File: src/rtl/pulse_track_gate_if.sv
// Pulse/ADC bundle between the pulse source side and the pulse_track_gate tracker.
// The master drives the pulse indication and samples; the slave (the tracker) drives the results.
interface pulse_track_gate_if #(
    parameter int unsigned DW = 12,
    parameter int unsigned CW = 24
);
    logic          en_in;
    logic [DW-1:0] ad_in;
    logic          gate;
    logic          locked;
    logic [DW-1:0] peak_val;
    logic [CW-1:0] peak_pos;
    logic          peak_vld;
    logic          lost;

    modport master (
        output en_in, ad_in,
        input  gate, locked, peak_val, peak_pos, peak_vld, lost
    );

    modport slave (
        input  en_in, ad_in,
        output gate, locked, peak_val, peak_pos, peak_vld, lost
    );
endinterface

File: src/rtl/pulse_track_gate.sv
// Locks onto a periodic pulse train and then opens an acquisition gate at the end of each period.
// Inside the gate it captures the peak sample, and it trims the period so the peak stays centred.
module pulse_track_gate #(
    parameter int unsigned DW       = 12,
    parameter int unsigned CW       = 24,
    parameter int unsigned PERIOD   = 2_500_000,
    parameter int unsigned TOL      = 50,
    parameter int unsigned MIN_W    = 4,
    parameter int unsigned DELAY    = 750,
    parameter int unsigned GATE_LEN = 2000,
    parameter int unsigned TRIM     = 50,
    parameter int unsigned THRESH   = 150,
    parameter int unsigned MISS_MAX = 3
) (
    input logic              clk,
    input logic              rst,
    pulse_track_gate_if.slave bus
);
    localparam logic [CW-1:0] PerC      = CW'(PERIOD);
    localparam logic [CW-1:0] TolC      = CW'(TOL);
    localparam logic [CW-1:0] ArmMax    = CW'(PERIOD + TOL);
    localparam logic [CW-1:0] GateStart = CW'(PERIOD - GATE_LEN);
    localparam logic [CW-1:0] MidPos    = CW'(PERIOD - GATE_LEN / 2);
    localparam logic [CW-1:0] PerShort  = CW'(PERIOD - TRIM);
    localparam logic [CW-1:0] PerLong   = CW'(PERIOD + TRIM);
    localparam logic [CW-1:0] DelayC    = CW'(DELAY);
    localparam logic [CW-1:0] OneC      = CW'(1);
    localparam logic [7:0]    MinWC     = 8'(MIN_W);
    localparam logic [7:0]    MissMaxC  = 8'(MISS_MAX);
    localparam logic [DW-1:0] ThreshC   = DW'(THRESH);

    typedef enum logic [1:0] {StIdle, StArm, StDelay, StTrack} state_e;

    state_e        state_q, state_d;
    logic          en_q, en_d;
    logic [7:0]    run_q, run_d;
    logic [CW-1:0] cnt_q, cnt_d;
    logic [CW-1:0] phase_q, phase_d;
    logic [CW-1:0] period_q, period_d;
    logic [DW-1:0] max_q, max_d;
    logic [CW-1:0] max_pos_q, max_pos_d;
    logic [DW-1:0] peak_val_q, peak_val_d;
    logic [CW-1:0] peak_pos_q, peak_pos_d;
    logic          peak_vld_q, peak_vld_d;
    logic          lost_q, lost_d;
    logic [7:0]    miss_q, miss_d;

    logic          qual_edge;
    logic [CW-1:0] dev;
    logic          in_win;
    logic          gate_w;
    logic          wrap;

    assign qual_edge = en_q && !bus.en_in && (run_q >= MinWC);
    // Ordered subtraction keeps |interval - PERIOD| from wrapping.
    assign dev       = (cnt_q >= PerC) ? (cnt_q - PerC) : (PerC - cnt_q);
    assign in_win    = (dev <= TolC);
    assign gate_w    = (state_q == StTrack) && (phase_q >= GateStart);
    assign wrap      = (phase_q == period_q - OneC);

    always_comb begin
        state_d    = state_q;
        en_d       = bus.en_in;
        run_d      = bus.en_in ? ((run_q == 8'hff) ? run_q : run_q + 8'd1) : 8'd0;
        cnt_d      = cnt_q;
        phase_d    = phase_q;
        period_d   = period_q;
        max_d      = max_q;
        max_pos_d  = max_pos_q;
        peak_val_d = peak_val_q;
        peak_pos_d = peak_pos_q;
        peak_vld_d = 1'b0;
        lost_d     = 1'b0;
        miss_d     = miss_q;

        // Running max folds in the current sample so the last gate cycle counts at the wrap.
        if (gate_w && phase_q == GateStart) begin
            max_d     = bus.ad_in;
            max_pos_d = phase_q;
        end else if (gate_w && bus.ad_in > max_q) begin
            max_d     = bus.ad_in;
            max_pos_d = phase_q;
        end

        case (state_q)
            StIdle: begin
                if (qual_edge) begin
                    state_d = StArm;
                    cnt_d   = OneC;
                end
            end
            StArm: begin
                if (qual_edge) begin
                    cnt_d = OneC;
                    if (in_win) state_d = StDelay;
                end else if (cnt_q > ArmMax) begin
                    state_d = StIdle;
                    cnt_d   = '0;
                end else begin
                    cnt_d = cnt_q + OneC;
                end
            end
            StDelay: begin
                if (cnt_q >= DelayC) begin
                    state_d  = StTrack;
                    cnt_d    = '0;
                    phase_d  = '0;
                    period_d = PerC;
                    miss_d   = 8'd0;
                end else begin
                    cnt_d = cnt_q + OneC;
                end
            end
            StTrack: begin
                if (wrap) begin
                    phase_d    = '0;
                    peak_val_d = max_d;
                    peak_pos_d = max_pos_d;
                    peak_vld_d = 1'b1;
                    if (max_pos_d < MidPos)      period_d = PerShort;
                    else if (max_pos_d > MidPos) period_d = PerLong;
                    else                         period_d = PerC;
                    if (max_d < ThreshC) begin
                        if (miss_q + 8'd1 >= MissMaxC) begin
                            lost_d  = 1'b1;
                            state_d = StIdle;
                            miss_d  = 8'd0;
                        end else begin
                            miss_d = miss_q + 8'd1;
                        end
                    end else begin
                        miss_d = 8'd0;
                    end
                end else begin
                    phase_d = phase_q + OneC;
                end
            end
            default: state_d = StIdle;
        endcase
    end

    always_ff @(posedge clk) begin
        if (rst) begin
            state_q    <= StIdle;
            en_q       <= 1'b0;
            run_q      <= 8'd0;
            cnt_q      <= '0;
            phase_q    <= '0;
            period_q   <= PerC;
            max_q      <= '0;
            max_pos_q  <= '0;
            peak_val_q <= '0;
            peak_pos_q <= '0;
            peak_vld_q <= 1'b0;
            lost_q     <= 1'b0;
            miss_q     <= 8'd0;
        end else begin
            state_q    <= state_d;
            en_q       <= en_d;
            run_q      <= run_d;
            cnt_q      <= cnt_d;
            phase_q    <= phase_d;
            period_q   <= period_d;
            max_q      <= max_d;
            max_pos_q  <= max_pos_d;
            peak_val_q <= peak_val_d;
            peak_pos_q <= peak_pos_d;
            peak_vld_q <= peak_vld_d;
            lost_q     <= lost_d;
            miss_q     <= miss_d;
        end
    end

    assign bus.gate     = gate_w;
    assign bus.locked   = (state_q == StTrack);
    assign bus.peak_val = peak_val_q;
    assign bus.peak_pos = peak_pos_q;
    assign bus.peak_vld = peak_vld_q;
    assign bus.lost     = lost_q;
endmodule

File: src/flat_wrapper.sv
// flat-port wrapper written by rule: the top's interface ports become plain ports
module pulse_track_gate_flat 
#(
    parameter int unsigned DW       = 12,
    parameter int unsigned CW       = 24,
    parameter int unsigned PERIOD   = 2_500_000,
    parameter int unsigned TOL      = 50,
    parameter int unsigned MIN_W    = 4,
    parameter int unsigned DELAY    = 750,
    parameter int unsigned GATE_LEN = 2000,
    parameter int unsigned TRIM     = 50,
    parameter int unsigned THRESH   = 150,
    parameter int unsigned MISS_MAX = 3
)
  (clk, rst, bus_en_in, bus_ad_in, bus_gate, bus_locked, bus_peak_val, bus_peak_pos, bus_peak_vld, bus_lost);
  pulse_track_gate_if #(.DW(DW), .CW(CW)) bus_i ();
  input logic clk;
  input logic rst;
  input wire logic [$bits(bus_i.en_in)-1:0] bus_en_in;
  input wire logic [$bits(bus_i.ad_in)-1:0] bus_ad_in;
  output wire logic [$bits(bus_i.gate)-1:0] bus_gate;
  output wire logic [$bits(bus_i.locked)-1:0] bus_locked;
  output wire logic [$bits(bus_i.peak_val)-1:0] bus_peak_val;
  output wire logic [$bits(bus_i.peak_pos)-1:0] bus_peak_pos;
  output wire logic [$bits(bus_i.peak_vld)-1:0] bus_peak_vld;
  output wire logic [$bits(bus_i.lost)-1:0] bus_lost;
  assign bus_i.en_in = bus_en_in;
  assign bus_i.ad_in = bus_ad_in;
  assign bus_gate = bus_i.gate;
  assign bus_locked = bus_i.locked;
  assign bus_peak_val = bus_i.peak_val;
  assign bus_peak_pos = bus_i.peak_pos;
  assign bus_peak_vld = bus_i.peak_vld;
  assign bus_lost = bus_i.lost;
  pulse_track_gate #(.DW(DW), .CW(CW), .PERIOD(PERIOD), .TOL(TOL), .MIN_W(MIN_W), .DELAY(DELAY), .GATE_LEN(GATE_LEN), .TRIM(TRIM), .THRESH(THRESH), .MISS_MAX(MISS_MAX)) u_core (.clk(clk), .rst(rst), .bus(bus_i));
endmodule
File: config.mk
export PLATFORM = asap7
export DESIGN_NAME = pulse_track_gate_flat
export DESIGN_NICKNAME = d
export VERILOG_FILES = /design/src/rtl/pulse_track_gate_if.sv /design/src/rtl/pulse_track_gate.sv /design/src/flat_wrapper.sv
export SDC_FILE = /design/constraint.sdc
export NUM_CORES = 1
export LEC_CHECK = 0
export BUFFER_PORTS_ARGS = -buffer_cell BUFx2_ASAP7_75t_R
export CAP_MARGIN = 20
export CORE_ASPECT_RATIO = 0.5
export CORE_MARGIN = 1.5
export CORE_UTILIZATION = 60
export CORNER = BC
export DETAILED_ROUTE_END_ITERATION = 12
export GPL_TIMING_DRIVEN = 1
export PLACE_DENSITY = 0.81
export SYNTH_ARGS = -nofsm -noshare
export SYNTH_HDL_FRONTEND = slang
export SYNTH_SLANG_ARGS = --single-unit
File: constraint.sdc
# times in ps, capacitances in fF
create_clock -name clk -period 415 [get_ports clk]
set_clock_uncertainty 5 [all_clocks]
set_input_delay 20.75 -clock clk [delete_from_list [all_inputs] [get_ports clk]]
set_output_delay 20.75 -clock clk [all_outputs]
set_load 1 [all_outputs]
==> metrics.yaml, run 1 <==
run_status:
  result_of_the_run: "finished clean"
synth:
  synth.yosys.warnings: 1
  async_flop_share_pct: 0
  synth_area_um2: 119
  synth_comb_area_leader: "simple AND/OR/NAND/NOR gates"
  postSynthRegisterBits: 138
  synth.net_count: 989
  synth_xor_area_share_pct: 4.45
  synth-adder-area-share_pct: 0.660
  yosys_most_used_dff: "DFFHQNx1"
  synth_compound_gate_area_share_pct: 20.8
  post_synth.cell_area_avg_um2: 0.123
  synth_simple_gate_area_share_pct: 33.0
  synth_cells: 974
  synth_seq_area_share_pct: 33.7
  unique_cell_type_count_in_the_yosys_netlist: 42
setup_path:
  end_kind: "flip-flop"
  cp.arrival_ps: 424
  critPathBufInv: 1
  startpoint_class_of_the_critical_path: "flip-flop"
  setup.worst_path.class: "flip-flop to flip-flop"
  slowest_stage: "DFFHQNx1"
  worst_path_most_repeated_cell: "OR5x1"
  cp_cell_sequence: "OR2x2 > OR5x1 > OR5x1 > AND5x1 > AO211x2 > OR5x1 > OA21x2 > AO221x1 > OR4x1 > AOI21x1 > BUFx2"
  cp_slowest_stage_delay_ps: 51
  reg2reg_slack_ps: 40
  worst_path_dominant_cell_family: "simple AND/OR/NAND/NOR gates"
  cp_data_required_time_ps: 464
  critical_path_peak_fanout: 18
clock_tree:
  clkTransAtPathRegs_ps: 13
  cts_repair_resize_count: 0
  tritoncts: "built"
  clockBufferDepth: 2
  cts_num_sinks: 138
  numCtsBuffers: 17
  clk_latency_ps: 63
  htree_levels: 4
  clk_root_buffer_cell: "BUFx4"
place:
  place.detailed.hpwl_um: 1680
  place_ws_ps: 50.7
  portBuffers: 54
  gp_congestion: 0.616
pwr:
  power.leakage_nw: 92.6
  switching_share_pct: 23.7
  irDropWorstVdd_mv: 3.35
  sequentialPowerShare_pct: 46.2
  p_per_area_nw_per_um2: 8320
  pwr-share-clk_pct: 51.0
  cell_internal_pwr_w: 0.000829
  p_sw_w: 0.000258
  combinationalPowerShare_pct: 2.8
final_layout:
  fillerInstances: 945
  leading_cell_type_in_the_layout_fill_and_taps_excluded: "DFFHQNx1"
  final_cell_mix: "DFFHQNx1 (138), NAND2x1 (94), INVx1 (92)"
  nNetsFinal: 1046
  antenna_cells: 0
  share_of_layout_cells_above_drive_strength_1_pct: 38.4
  areaGrowthSynthToFinish_pct: 9.47
  layout.core_utilization_pct: 67.5
sta:
  setup_viol_count_final: 0
  grt_setup_unrepaired: "false"
  finalHoldViolCount: 0
  post-route-min-period_ps: 375
  max_freq_ghz: 2.67
  period_utilisation_layout_pct: 90.3
  fin_tns_setup_ps: 0
  drv_slew: 0
  relSlewSlack_pct: 60.3
  setup_slack_ps: 40.1
  slew_at_the_pin_with_the_worst_max_slew_slack_ps: 127
drt:
  drt-wirelength-per-cell_um: 2.13
  drt.antenna.violating_nets: 0
  vias_per_cell: 8.01
  finalWirelength_um: 2380
  drt-initial-drc-count: 296
  drc_errors: 0
  route.m3.wl_um: 1170
  route.layer.m2.wl_um: 945
  m4_length_um: 239
  drt-pass1-iter-count: 4
  dr_total_vias: 8934
floorplanning:
  fp.coreArea_um2: 194
  floorplan.die_area_um2: 298
  floorplan.rows: 36
  die_h_um: 13.0
  fp.dieW_um: 22.9
  boundaryPins: 55
  start_util_pct: 61.6
global_routing:
  grt_pass1_wl_um: 3850
  via_count_of_the_first_global_routing_pass: 7977
  gr-usage-all-layers_pct: 9.67
  overflow_after_grt: 0
  grt_start_max_net_pins: 71
run:
  max_cap_viol_count: 0
worst_hold_path:
  hold_path_class: "input port to flip-flop"
layout make-up:
class	instances	area [um2]	area share [%]
clock buffers	19	4.24	3.25
clock inverters	12	2.07	1.58
inverters	92	4.02	3.08
multi-input cells	681	70.3	53.8
flip-flops and latches	138	40.2	30.8
well taps	72	2.10	1.61
repair buffers	101	7.68	5.88
cells in the mapped netlist, types with 3 or more instances:
cell      instances  share of area, %
AOI22x1           4              0.49
AND5x1           10              0.98
OR4x1            28               2.4
AO32x1            5              0.49
NAND3x1           3              0.40
XOR2x2           12               1.6
AOI21x1          29               2.8
INVx1            92               3.4
OR2x2            37               2.7
OA211x2          57               5.6
BUFx3             4              0.29
AND3x1           58               4.3
NOR2x1           26               1.9
NAND2x1          94               6.9
XNOR2x2          20               2.7
MAJx2             6              0.66
OAI21x1          20               2.0
OA21x2           43               3.7
OR3x1            40               2.9
AO21x1           38               2.8
AOI211x1          4              0.59
AND4x1           25               2.1
DFFHQNx1        138                34
AND2x2           84               6.2
AO22x1            5              0.55
BUFx2            56               3.4
NOR3x1            3              0.40
OR5x1            14               1.4
power by group through the flow:
| stage | logic (W) | clock network (W) | registers, W |
|---|---|---|---|
| 2_1_floorplan | 0.0000179 | 0 | 0.000519 |
| 3_3_place_gp | 0.0000236 | 0 | 0.000519 |
| 3_5_place_dp | 0.0000237 | 0 | 0.000519 |
| 4_1_cts | 0.0000297 | 0.000558 | 0.000503 |
| 5_1_grt | 0.0000313 | 0.000575 | 0.000502 |
| 6_report | 0.0000299 | 0.000555 | 0.000502 |
kinds of logic (layout without fill, tap and decap cells):
family                   after synthesis  count (layout)
flip-flops                           138             138
adder cells (fa/ha/maj)                6               6
XOR/XNOR                              33              33
AND/OR/NAND/NOR                      425             425
AO/OA/AOI/OAI                        217             217
buffers and inverters                155             224
state kept, by name, indices dropped and copies added, names as in the netlist:
register	count
u_core.miss_q	2
u_core.cnt_q	22
u_core.bus.lost	1
u_core.bus.peak_pos	24
u_core.period_q	5
u_core.run_q	8
u_core.max_pos_q	24
u_core.state_q	2
u_core.phase_q	24
u_core.en_q	1
u_core.bus.peak_val	12
u_core.max_q	12
u_core.bus.peak_vld	1
timing repair:
action | 4_1_cts | 5_1_grt
setup endpoints to repair | 0 | 0
setup buffers | 0 | 0
hold endpoints to repair | 37 | 0
hold buffers | 29 | 0
worst min-delay path: stages:
cell and delay, ps:
BUFx2 10, BUFx2 15, NAND2x1 11, AND2x2 18, NOR2x1 7
final timing paths:
path              cells after the start                 end               start
setup reg to reg                     11    u_core.miss_q[0]  u_core.phase_q[17]
hold reg to reg                       1  u_core.period_q[5]  u_core.period_q[5]
setup / recovery                     11    u_core.miss_q[0]  u_core.phase_q[17]
hold / removal                        5     u_core.max_q[4]        bus_ad_in[4]
through the flow:
stage                     cell area (um2)  hold slack (ps)  cells  power [W]
final                                 131             4.49   1115    0.00109
after global routing                  131             3.18   1115    0.00111
after global placement                122             35.0   1055   0.000542
after CTS                             131             2.50   1115    0.00109
after detailed placement              122             35.7   1055   0.000543
after floorplan                       119             24.4    974   0.000537
routing by layer:
layer  global-route usage [%]  vias up  part of all wire, %
M1                          -     3500                    -
M2                       23.1     4827                   40
M3                       19.7      558                   49
M4                       2.61       49                   10
M5                       1.30        0                  1.1
M6                          0        0                    0
M7                          0        -                    0
Power figures use the tool's default switching activity.
==> inputs of run 2 (changes only) <==
--- a/config.mk
+++ b/config.mk
@@ -5,7 +5,7 @@
 export SDC_FILE = /design/constraint.sdc
 export NUM_CORES = 1
 export LEC_CHECK = 0
-export BUFFER_PORTS_ARGS = -buffer_cell BUFx2_ASAP7_75t_R
+export BUFFER_PORTS_ARGS = -buffer_cell BUFx4_ASAP7_75t_R
 export CAP_MARGIN = 20
 export CORE_ASPECT_RATIO = 0.5
 export CORE_MARGIN = 1.5
==> metrics.yaml, run 2 (synthesis results as in run 1) <==
sta:
  max_freq_ghz: 2.73  # +2.4%
  drv_slew: 0  # unchanged
  grt_setup_unrepaired: "false"
  finalHoldViolCount: 0  # unchanged
  setup_viol_count_final: 0  # unchanged
  slew_at_the_pin_with_the_worst_max_slew_slack_ps: 120  # -7.40 ps
  relSlewSlack_pct: 62.7  # +2.3 points
  setup_slack_ps: 48.9  # +8.89 ps
  holdWs_ps: 2.03  # -2.46 ps
  period_utilisation_layout_pct: 88.2  # -2.1 points
  fin_tns_setup_ps: 0  # unchanged
  post-route-min-period_ps: 366  # -8.89 ps
worst_hold_path:
  hold_path_class: "input port to flip-flop"
  min_delay_path_depth: 4  # -1
setup_path:
  timing.reg2reg.worst_path_depth: 11  # unchanged
  cp_slowest_stage_delay_ps: 50  # about the same
  worst_path_dominant_cell_family: "compound AO/OA/AOI/OAI gates"
  end_kind: "flip-flop"
  critPathBufInv: 1  # unchanged
  cp.arrival_ps: 410  # -14 ps
  crit_cells: 11  # unchanged
  slowest_stage: "DFFHQNx1"
  setup.worst_path.class: "flip-flop to flip-flop"
  startpoint_class_of_the_critical_path: "flip-flop"
  cp_cell_sequence: "OR2x2 > OR5x1 > OR5x1 > AO21x1 > AO211x2 > BUFx3 > OA21x2 > OA211x2 > OA21x2 > OA211x2 > AOI21x1"
  cp_data_required_time_ps: 459  # -5 ps
  critical_path_peak_fanout: 19  # +1
global_routing:
  overflow_after_grt: 0  # unchanged
  grt_start_max_net_pins: 72  # +1.4%
  grt_pass1_wl_um: 3820  # -0.88%
  gr-usage-all-layers_pct: 9.55  # -0.12 points
  via_count_of_the_first_global_routing_pass: 7913  # -0.80%
drt:
  finalWirelength_um: 2320  # -2.5%
  drc_errors: 0  # unchanged
  vias_per_cell: 8.04  # +0.32%
  drt-wirelength-per-cell_um: 2.09  # -2.0%
  drt.antenna.violating_nets: 0  # unchanged
  drt-initial-drc-count: 324  # +9.5%
  dr_total_vias: 8914  # -0.22%
  drt-pass1-iter-count: 4  # unchanged
floorplanning:
  floorplan.rows: 36  # unchanged
  start_util_pct: 61.6  # unchanged
  boundaryPins: 55  # unchanged
  fp.dieW_um: 22.9  # unchanged
  floorplan.die_area_um2: 298  # unchanged
  fp.coreArea_um2: 194  # unchanged
  die_h_um: 13.0  # unchanged
clock_tree:
  numCtsBuffers: 17  # unchanged
  clk_latency_ps: 64  # about the same
  tritoncts: "built"
  clkTransAtPathRegs_ps: 15  # +2 ps
  cts_num_sinks: 138  # unchanged
  cts_setup_buffers: 0  # unchanged
  clk_root_buffer_cell: "BUFx4"
  htree_levels: 4  # unchanged
  clockBufferDepth: 2  # unchanged
final_layout:
  leading_cell_type_in_the_layout_fill_and_taps_excluded: "DFFHQNx1"
  antenna_cells: 0  # unchanged
  share_of_layout_cells_above_drive_strength_1_pct: 38.1  # -0.36 points
  multi_input_area_um2: 70.3  # unchanged
  final_cell_mix: "DFFHQNx1 (138), NAND2x1 (94), INVx1 (92)"
  fillerInstances: 931  # -1.5%
  layout.area.seq_um2: 40.2  # unchanged
  areaGrowthSynthToFinish_pct: 11.2
  nNetsFinal: 1039  # -0.67%
pwr:
  p_per_area_nw_per_um2: 8440  # +1.4%
  power.leakage_nw: 94.6  # +2.2%
  irDropWorstVdd_mv: 3.57  # +6.5%
run_status:
  result_of_the_run: "finished clean"
place:
  place.detailed.hpwl_um: 1670  # -0.85%
  portBuffers: 54  # unchanged
  gp_congestion: 0.611  # -0.84%
  place_ws_ps: 52.7  # +1.97 ps
run:
  max_cap_viol_count: 0  # unchanged
-- run 2: cell count changes in the layout (fill, tap and decap cells not counted), moves of 2 or more --
| cell | change |
|---|---|
| BUFx2 | -58 |
| BUFx4 | +54 |
| BUFx3 | -4 |
| INVx3 | -3 |
| CKINVDCx5p33 | +2 |
| INVx8 | +2 |
-- run 2: worst register-to-register path, stage delays in order (launching register included) --
cell and delay, ps:
DFFHQNx1 50, OR2x2 26, OR5x1 41, OR5x1 34
AO21x1 22, AO211x2 41, BUFx3 37, OA21x2 20
OA211x2 21, OA21x2 19, OA211x2 25, AOI21x1 10
-- run 2: layout make-up --
class                   instances  area share [%]
clock inverters                13            2.26
repair buffers                 94            6.60
inverters                      92            3.03
clock buffers                  19            3.20
flip-flops and latches        138            30.3
multi-input cells             681            53.0
well taps                      72            1.58
-- run 2: metrics by stage --
step           instance area [um2]  total power [W]  instances  utilization [%]
2_1_floorplan                  119         0.000537        974                -
3_3_place_gp                   124         0.000544       1052             63.8
6_report                       133          0.00112       1109             68.5
5_1_grt                        133          0.00114       1109             68.5
3_5_place_dp                   124         0.000544       1052             63.8
4_1_cts                        133          0.00112       1109             68.5
-- run 2: final timing paths --
| path | from | endpoint | slack (ps) |
|---|---|---|---|
| worst max-delay path | u_core.phase_q[17] | u_core.period_q[7] | 49 |
| worst min register to register | u_core.period_q[5] | u_core.period_q[5] | 37 |
| worst max register to register | u_core.phase_q[17] | u_core.period_q[7] | 49 |
| worst min-delay path | rst | u_core.miss_q[1] | 2 |
-- run 2: repair_timing --
item                                   4_1_cts  5_1_grt
endpoints found under the hold margin       34        0
resized for setup                            0        0
hold buffers                                25        0
-- run 2: metal layers --
layer	vias to the layer above	wire, um	global-route usage, %
M6	0	0	0
M1	3487	-	-
M4	65	228	2.72
M7	-	0	0
M2	4822	952	23.3
M3	540	1100	18.8
M5	0	36	1.49
-- run 2: where the power goes --
group | switching [W] | internal, W | total, W
Sequential | 0.000000450 | 0.000502 | 0.000502
Combinational | 0.0000165 | 0.0000143 | 0.0000309
Clock | 0.000264 | 0.000323 | 0.000586
Total | 0.000281 | 0.000839 | 0.00112
==> inputs of run 3 (changes only) <==
--- a/config.mk
+++ b/config.mk
@@ -8,7 +8,7 @@
 export BUFFER_PORTS_ARGS = -buffer_cell BUFx4_ASAP7_75t_R
 export CAP_MARGIN = 20
 export CORE_ASPECT_RATIO = 0.5
-export CORE_MARGIN = 1.5
+export CORE_MARGIN = 1.2
 export CORE_UTILIZATION = 60
 export CORNER = BC
 export DETAILED_ROUTE_END_ITERATION = 12
==> metrics.yaml, run 3 (synthesis results as in run 1) <==
sta:
  slew_at_the_pin_with_the_worst_max_slew_slack_ps: 162  # +42.2 ps
  relSlewSlack_pct: 49.5  # -13 points
  period_utilisation_layout_pct: 88.2  # about the same
  setup_viol_count_final: 0  # unchanged
  fin_tns_setup_ps: 0  # unchanged
  max_freq_ghz: 2.73  # about the same
  finalHoldViolCount: 0  # unchanged
  drv_slew: 0  # unchanged
  setup_slack_ps: 48.9  # -0.0381 ps
  holdWs_ps: 1.23  # -0.798 ps
  grt_setup_unrepaired: "false"
  post-route-min-period_ps: 366  # +0.0381 ps
setup_path:
  setup.worst_path.class: "flip-flop to flip-flop"
  rr_startpoint: "u_core.cnt_q[5]"
  reg2reg_slack_ps: 49  # about the same
  critical_path_peak_fanout: 12  # -7
  end_kind: "flip-flop"
  cp.arrival_ps: 416  # +6 ps
  cp_data_required_time_ps: 465  # +6 ps
  timing.reg2reg.worst_path_depth: 10  # -1
  startpoint_class_of_the_critical_path: "flip-flop"
  crit-reg2reg-capture: "u_core.phase_q[23]"
run_status:
  result_of_the_run: "finished clean"
clock_tree:
  tritoncts: "built"
  cts_num_sinks: 138  # unchanged
  clockBufferDepth: 2  # unchanged
  cts_setup_buffers: 0  # unchanged
  cts_repair_resize_count: 0  # unchanged
  clkTransAtPathRegs_ps: 14  # about the same
  clk_root_buffer_cell: "BUFx4"
  htree_levels: 4  # unchanged
  clk_latency_ps: 63  # about the same
  numCtsBuffers: 17  # unchanged
drt:
  dr_total_vias: 8945  # +0.35%
  drt-initial-drc-count: 269  # -17%
  vias_per_cell: 8.05  # +0.17%
  drt-pass1-iter-count: 4  # unchanged
  finalWirelength_um: 2340  # +0.91%
  drt.antenna.violating_nets: 0  # unchanged
  drt-wirelength-per-cell_um: 2.11  # +0.72%
  drc_errors: 0  # unchanged
pwr:
  p_per_area_nw_per_um2: 8500  # +0.75%
  irDropWorstVdd_mv: 4.13  # +16%
  power.leakage_nw: 95.1  # +0.46%
  total_power_w: 0.00112  # +0.39%
floorplanning:
  floorplan.rows: 36  # unchanged
  fp.dieW_um: 22.3  # -2.6%
  start_util_pct: 61.8  # +0.17 points
  boundaryPins: 55  # unchanged
  floorplan.die_area_um2: 277  # -7.1%
  die_h_um: 12.4  # -4.6%
  fp.coreArea_um2: 193  # -0.27%
global_routing:
  overflow_after_grt: 0  # unchanged
  via_count_of_the_first_global_routing_pass: 7930  # +0.21%
  grt_start_max_net_pins: 44  # -39%
  grt_pass1_wl_um: 3780  # -1.0%
  gr-usage-all-layers_pct: 10.2  # +0.69 points
final_layout:
  antenna_cells: 0  # unchanged
  areaGrowthSynthToFinish_pct: 10.8
  nNetsFinal: 1041  # +0.19%
  leading_cell_type_in_the_layout_fill_and_taps_excluded: "DFFHQNx1"
  final_cell_mix: "DFFHQNx1 (138), NAND2x1 (94), INVx1 (92)"
  share_of_layout_cells_above_drive_strength_1_pct: 38.2  # +0.12 points
  final_cell_count_no_fill: 1111  # +0.18%
worst_hold_path:
  hold_path_class: "input port to flip-flop"
  hold_end: "u_core.max_q[5]"
  hold_path_startpoint: "bus_ad_in[5]"
  min_delay_path_depth: 4  # unchanged
place:
  place_ws_ps: 48.7  # -3.97 ps
  portBuffers: 54  # unchanged
  place.detailed.hpwl_um: 1680  # +0.60%
  gp_congestion: 0.632  # +3.4%
  placedCellCount: 1055  # +0.29%
run:
  max_cap_viol_count: 0  # unchanged
-- run 3: area by class of cell --
type,instances,area [um2]
fillers,961,60.9
inverters,92,4.02
multi-input cells,681,70.3
well taps,72,2.10
flip-flops and latches,138,40.2
repair buffers,96,9.01
clock inverters,11,1.74
clock buffers,21,4.80
-- run 3: timing repair --
action,in CTS,in global routing
endpoints found under the setup margin,0,0
hold buffers,24,0
endpoints found under the hold margin,34,0
-- run 3: routing by layer --
metal / routed length, um / track usage, % / vias up
M1: - / - / 3491
M2: 941 / 24.5 / 4812
M3: 1140 / 20.5 / 578
M4: 218 / 2.84 / 64
M5: 39 / 1.78 / 0
M6: 0 / 0 / 0
M7: 0 / 0 / -
-- run 3: worst max path at each step --
stage                          startpoint                  to  slack [ps]  depth (start not counted)
after floorplan           u_core.cnt_q[7]  u_core.phase_q[23]          78                         11
after global placement    u_core.cnt_q[5]  u_core.phase_q[23]          52                         10
after detailed placement  u_core.cnt_q[5]  u_core.phase_q[23]          49                         10
after CTS                 u_core.cnt_q[5]  u_core.phase_q[23]          52                         10
after global routing      u_core.cnt_q[5]  u_core.phase_q[23]          40                         10
final                     u_core.cnt_q[5]  u_core.phase_q[23]          49                         10
-- run 3: worst max-delay path, stage by stage, from the launching register on --
cell and delay [ps]:
DFFHQNx1 63, OR4x1 36, AO21x1 21, AND5x2 27, OR5x1 47, OR3x1 32, OR4x1 35, OR2x2 25
OR3x1 25, XOR2x2 26, AND2x4 13
-- run 3: power breakdown --
| part | switching (W) | leakage [nW] | internal (W) |
|---|---|---|---|
| clock | 0.000240 | 5.54 | 0.000349 |
| combinational | 0.0000169 | 66.8 | 0.0000147 |
| sequential | 0.000000442 | 22.7 | 0.000502 |
| total | 0.000258 | 95.1 | 0.000866 |
-- run 3: per-stage QoR --
stage          area, um2  utilization [%]
2_1_floorplan        119                -
3_3_place_gp         124             64.2
3_5_place_dp         124             64.2
4_1_cts              132             68.4
5_1_grt              132             68.4
6_report             132             68.4
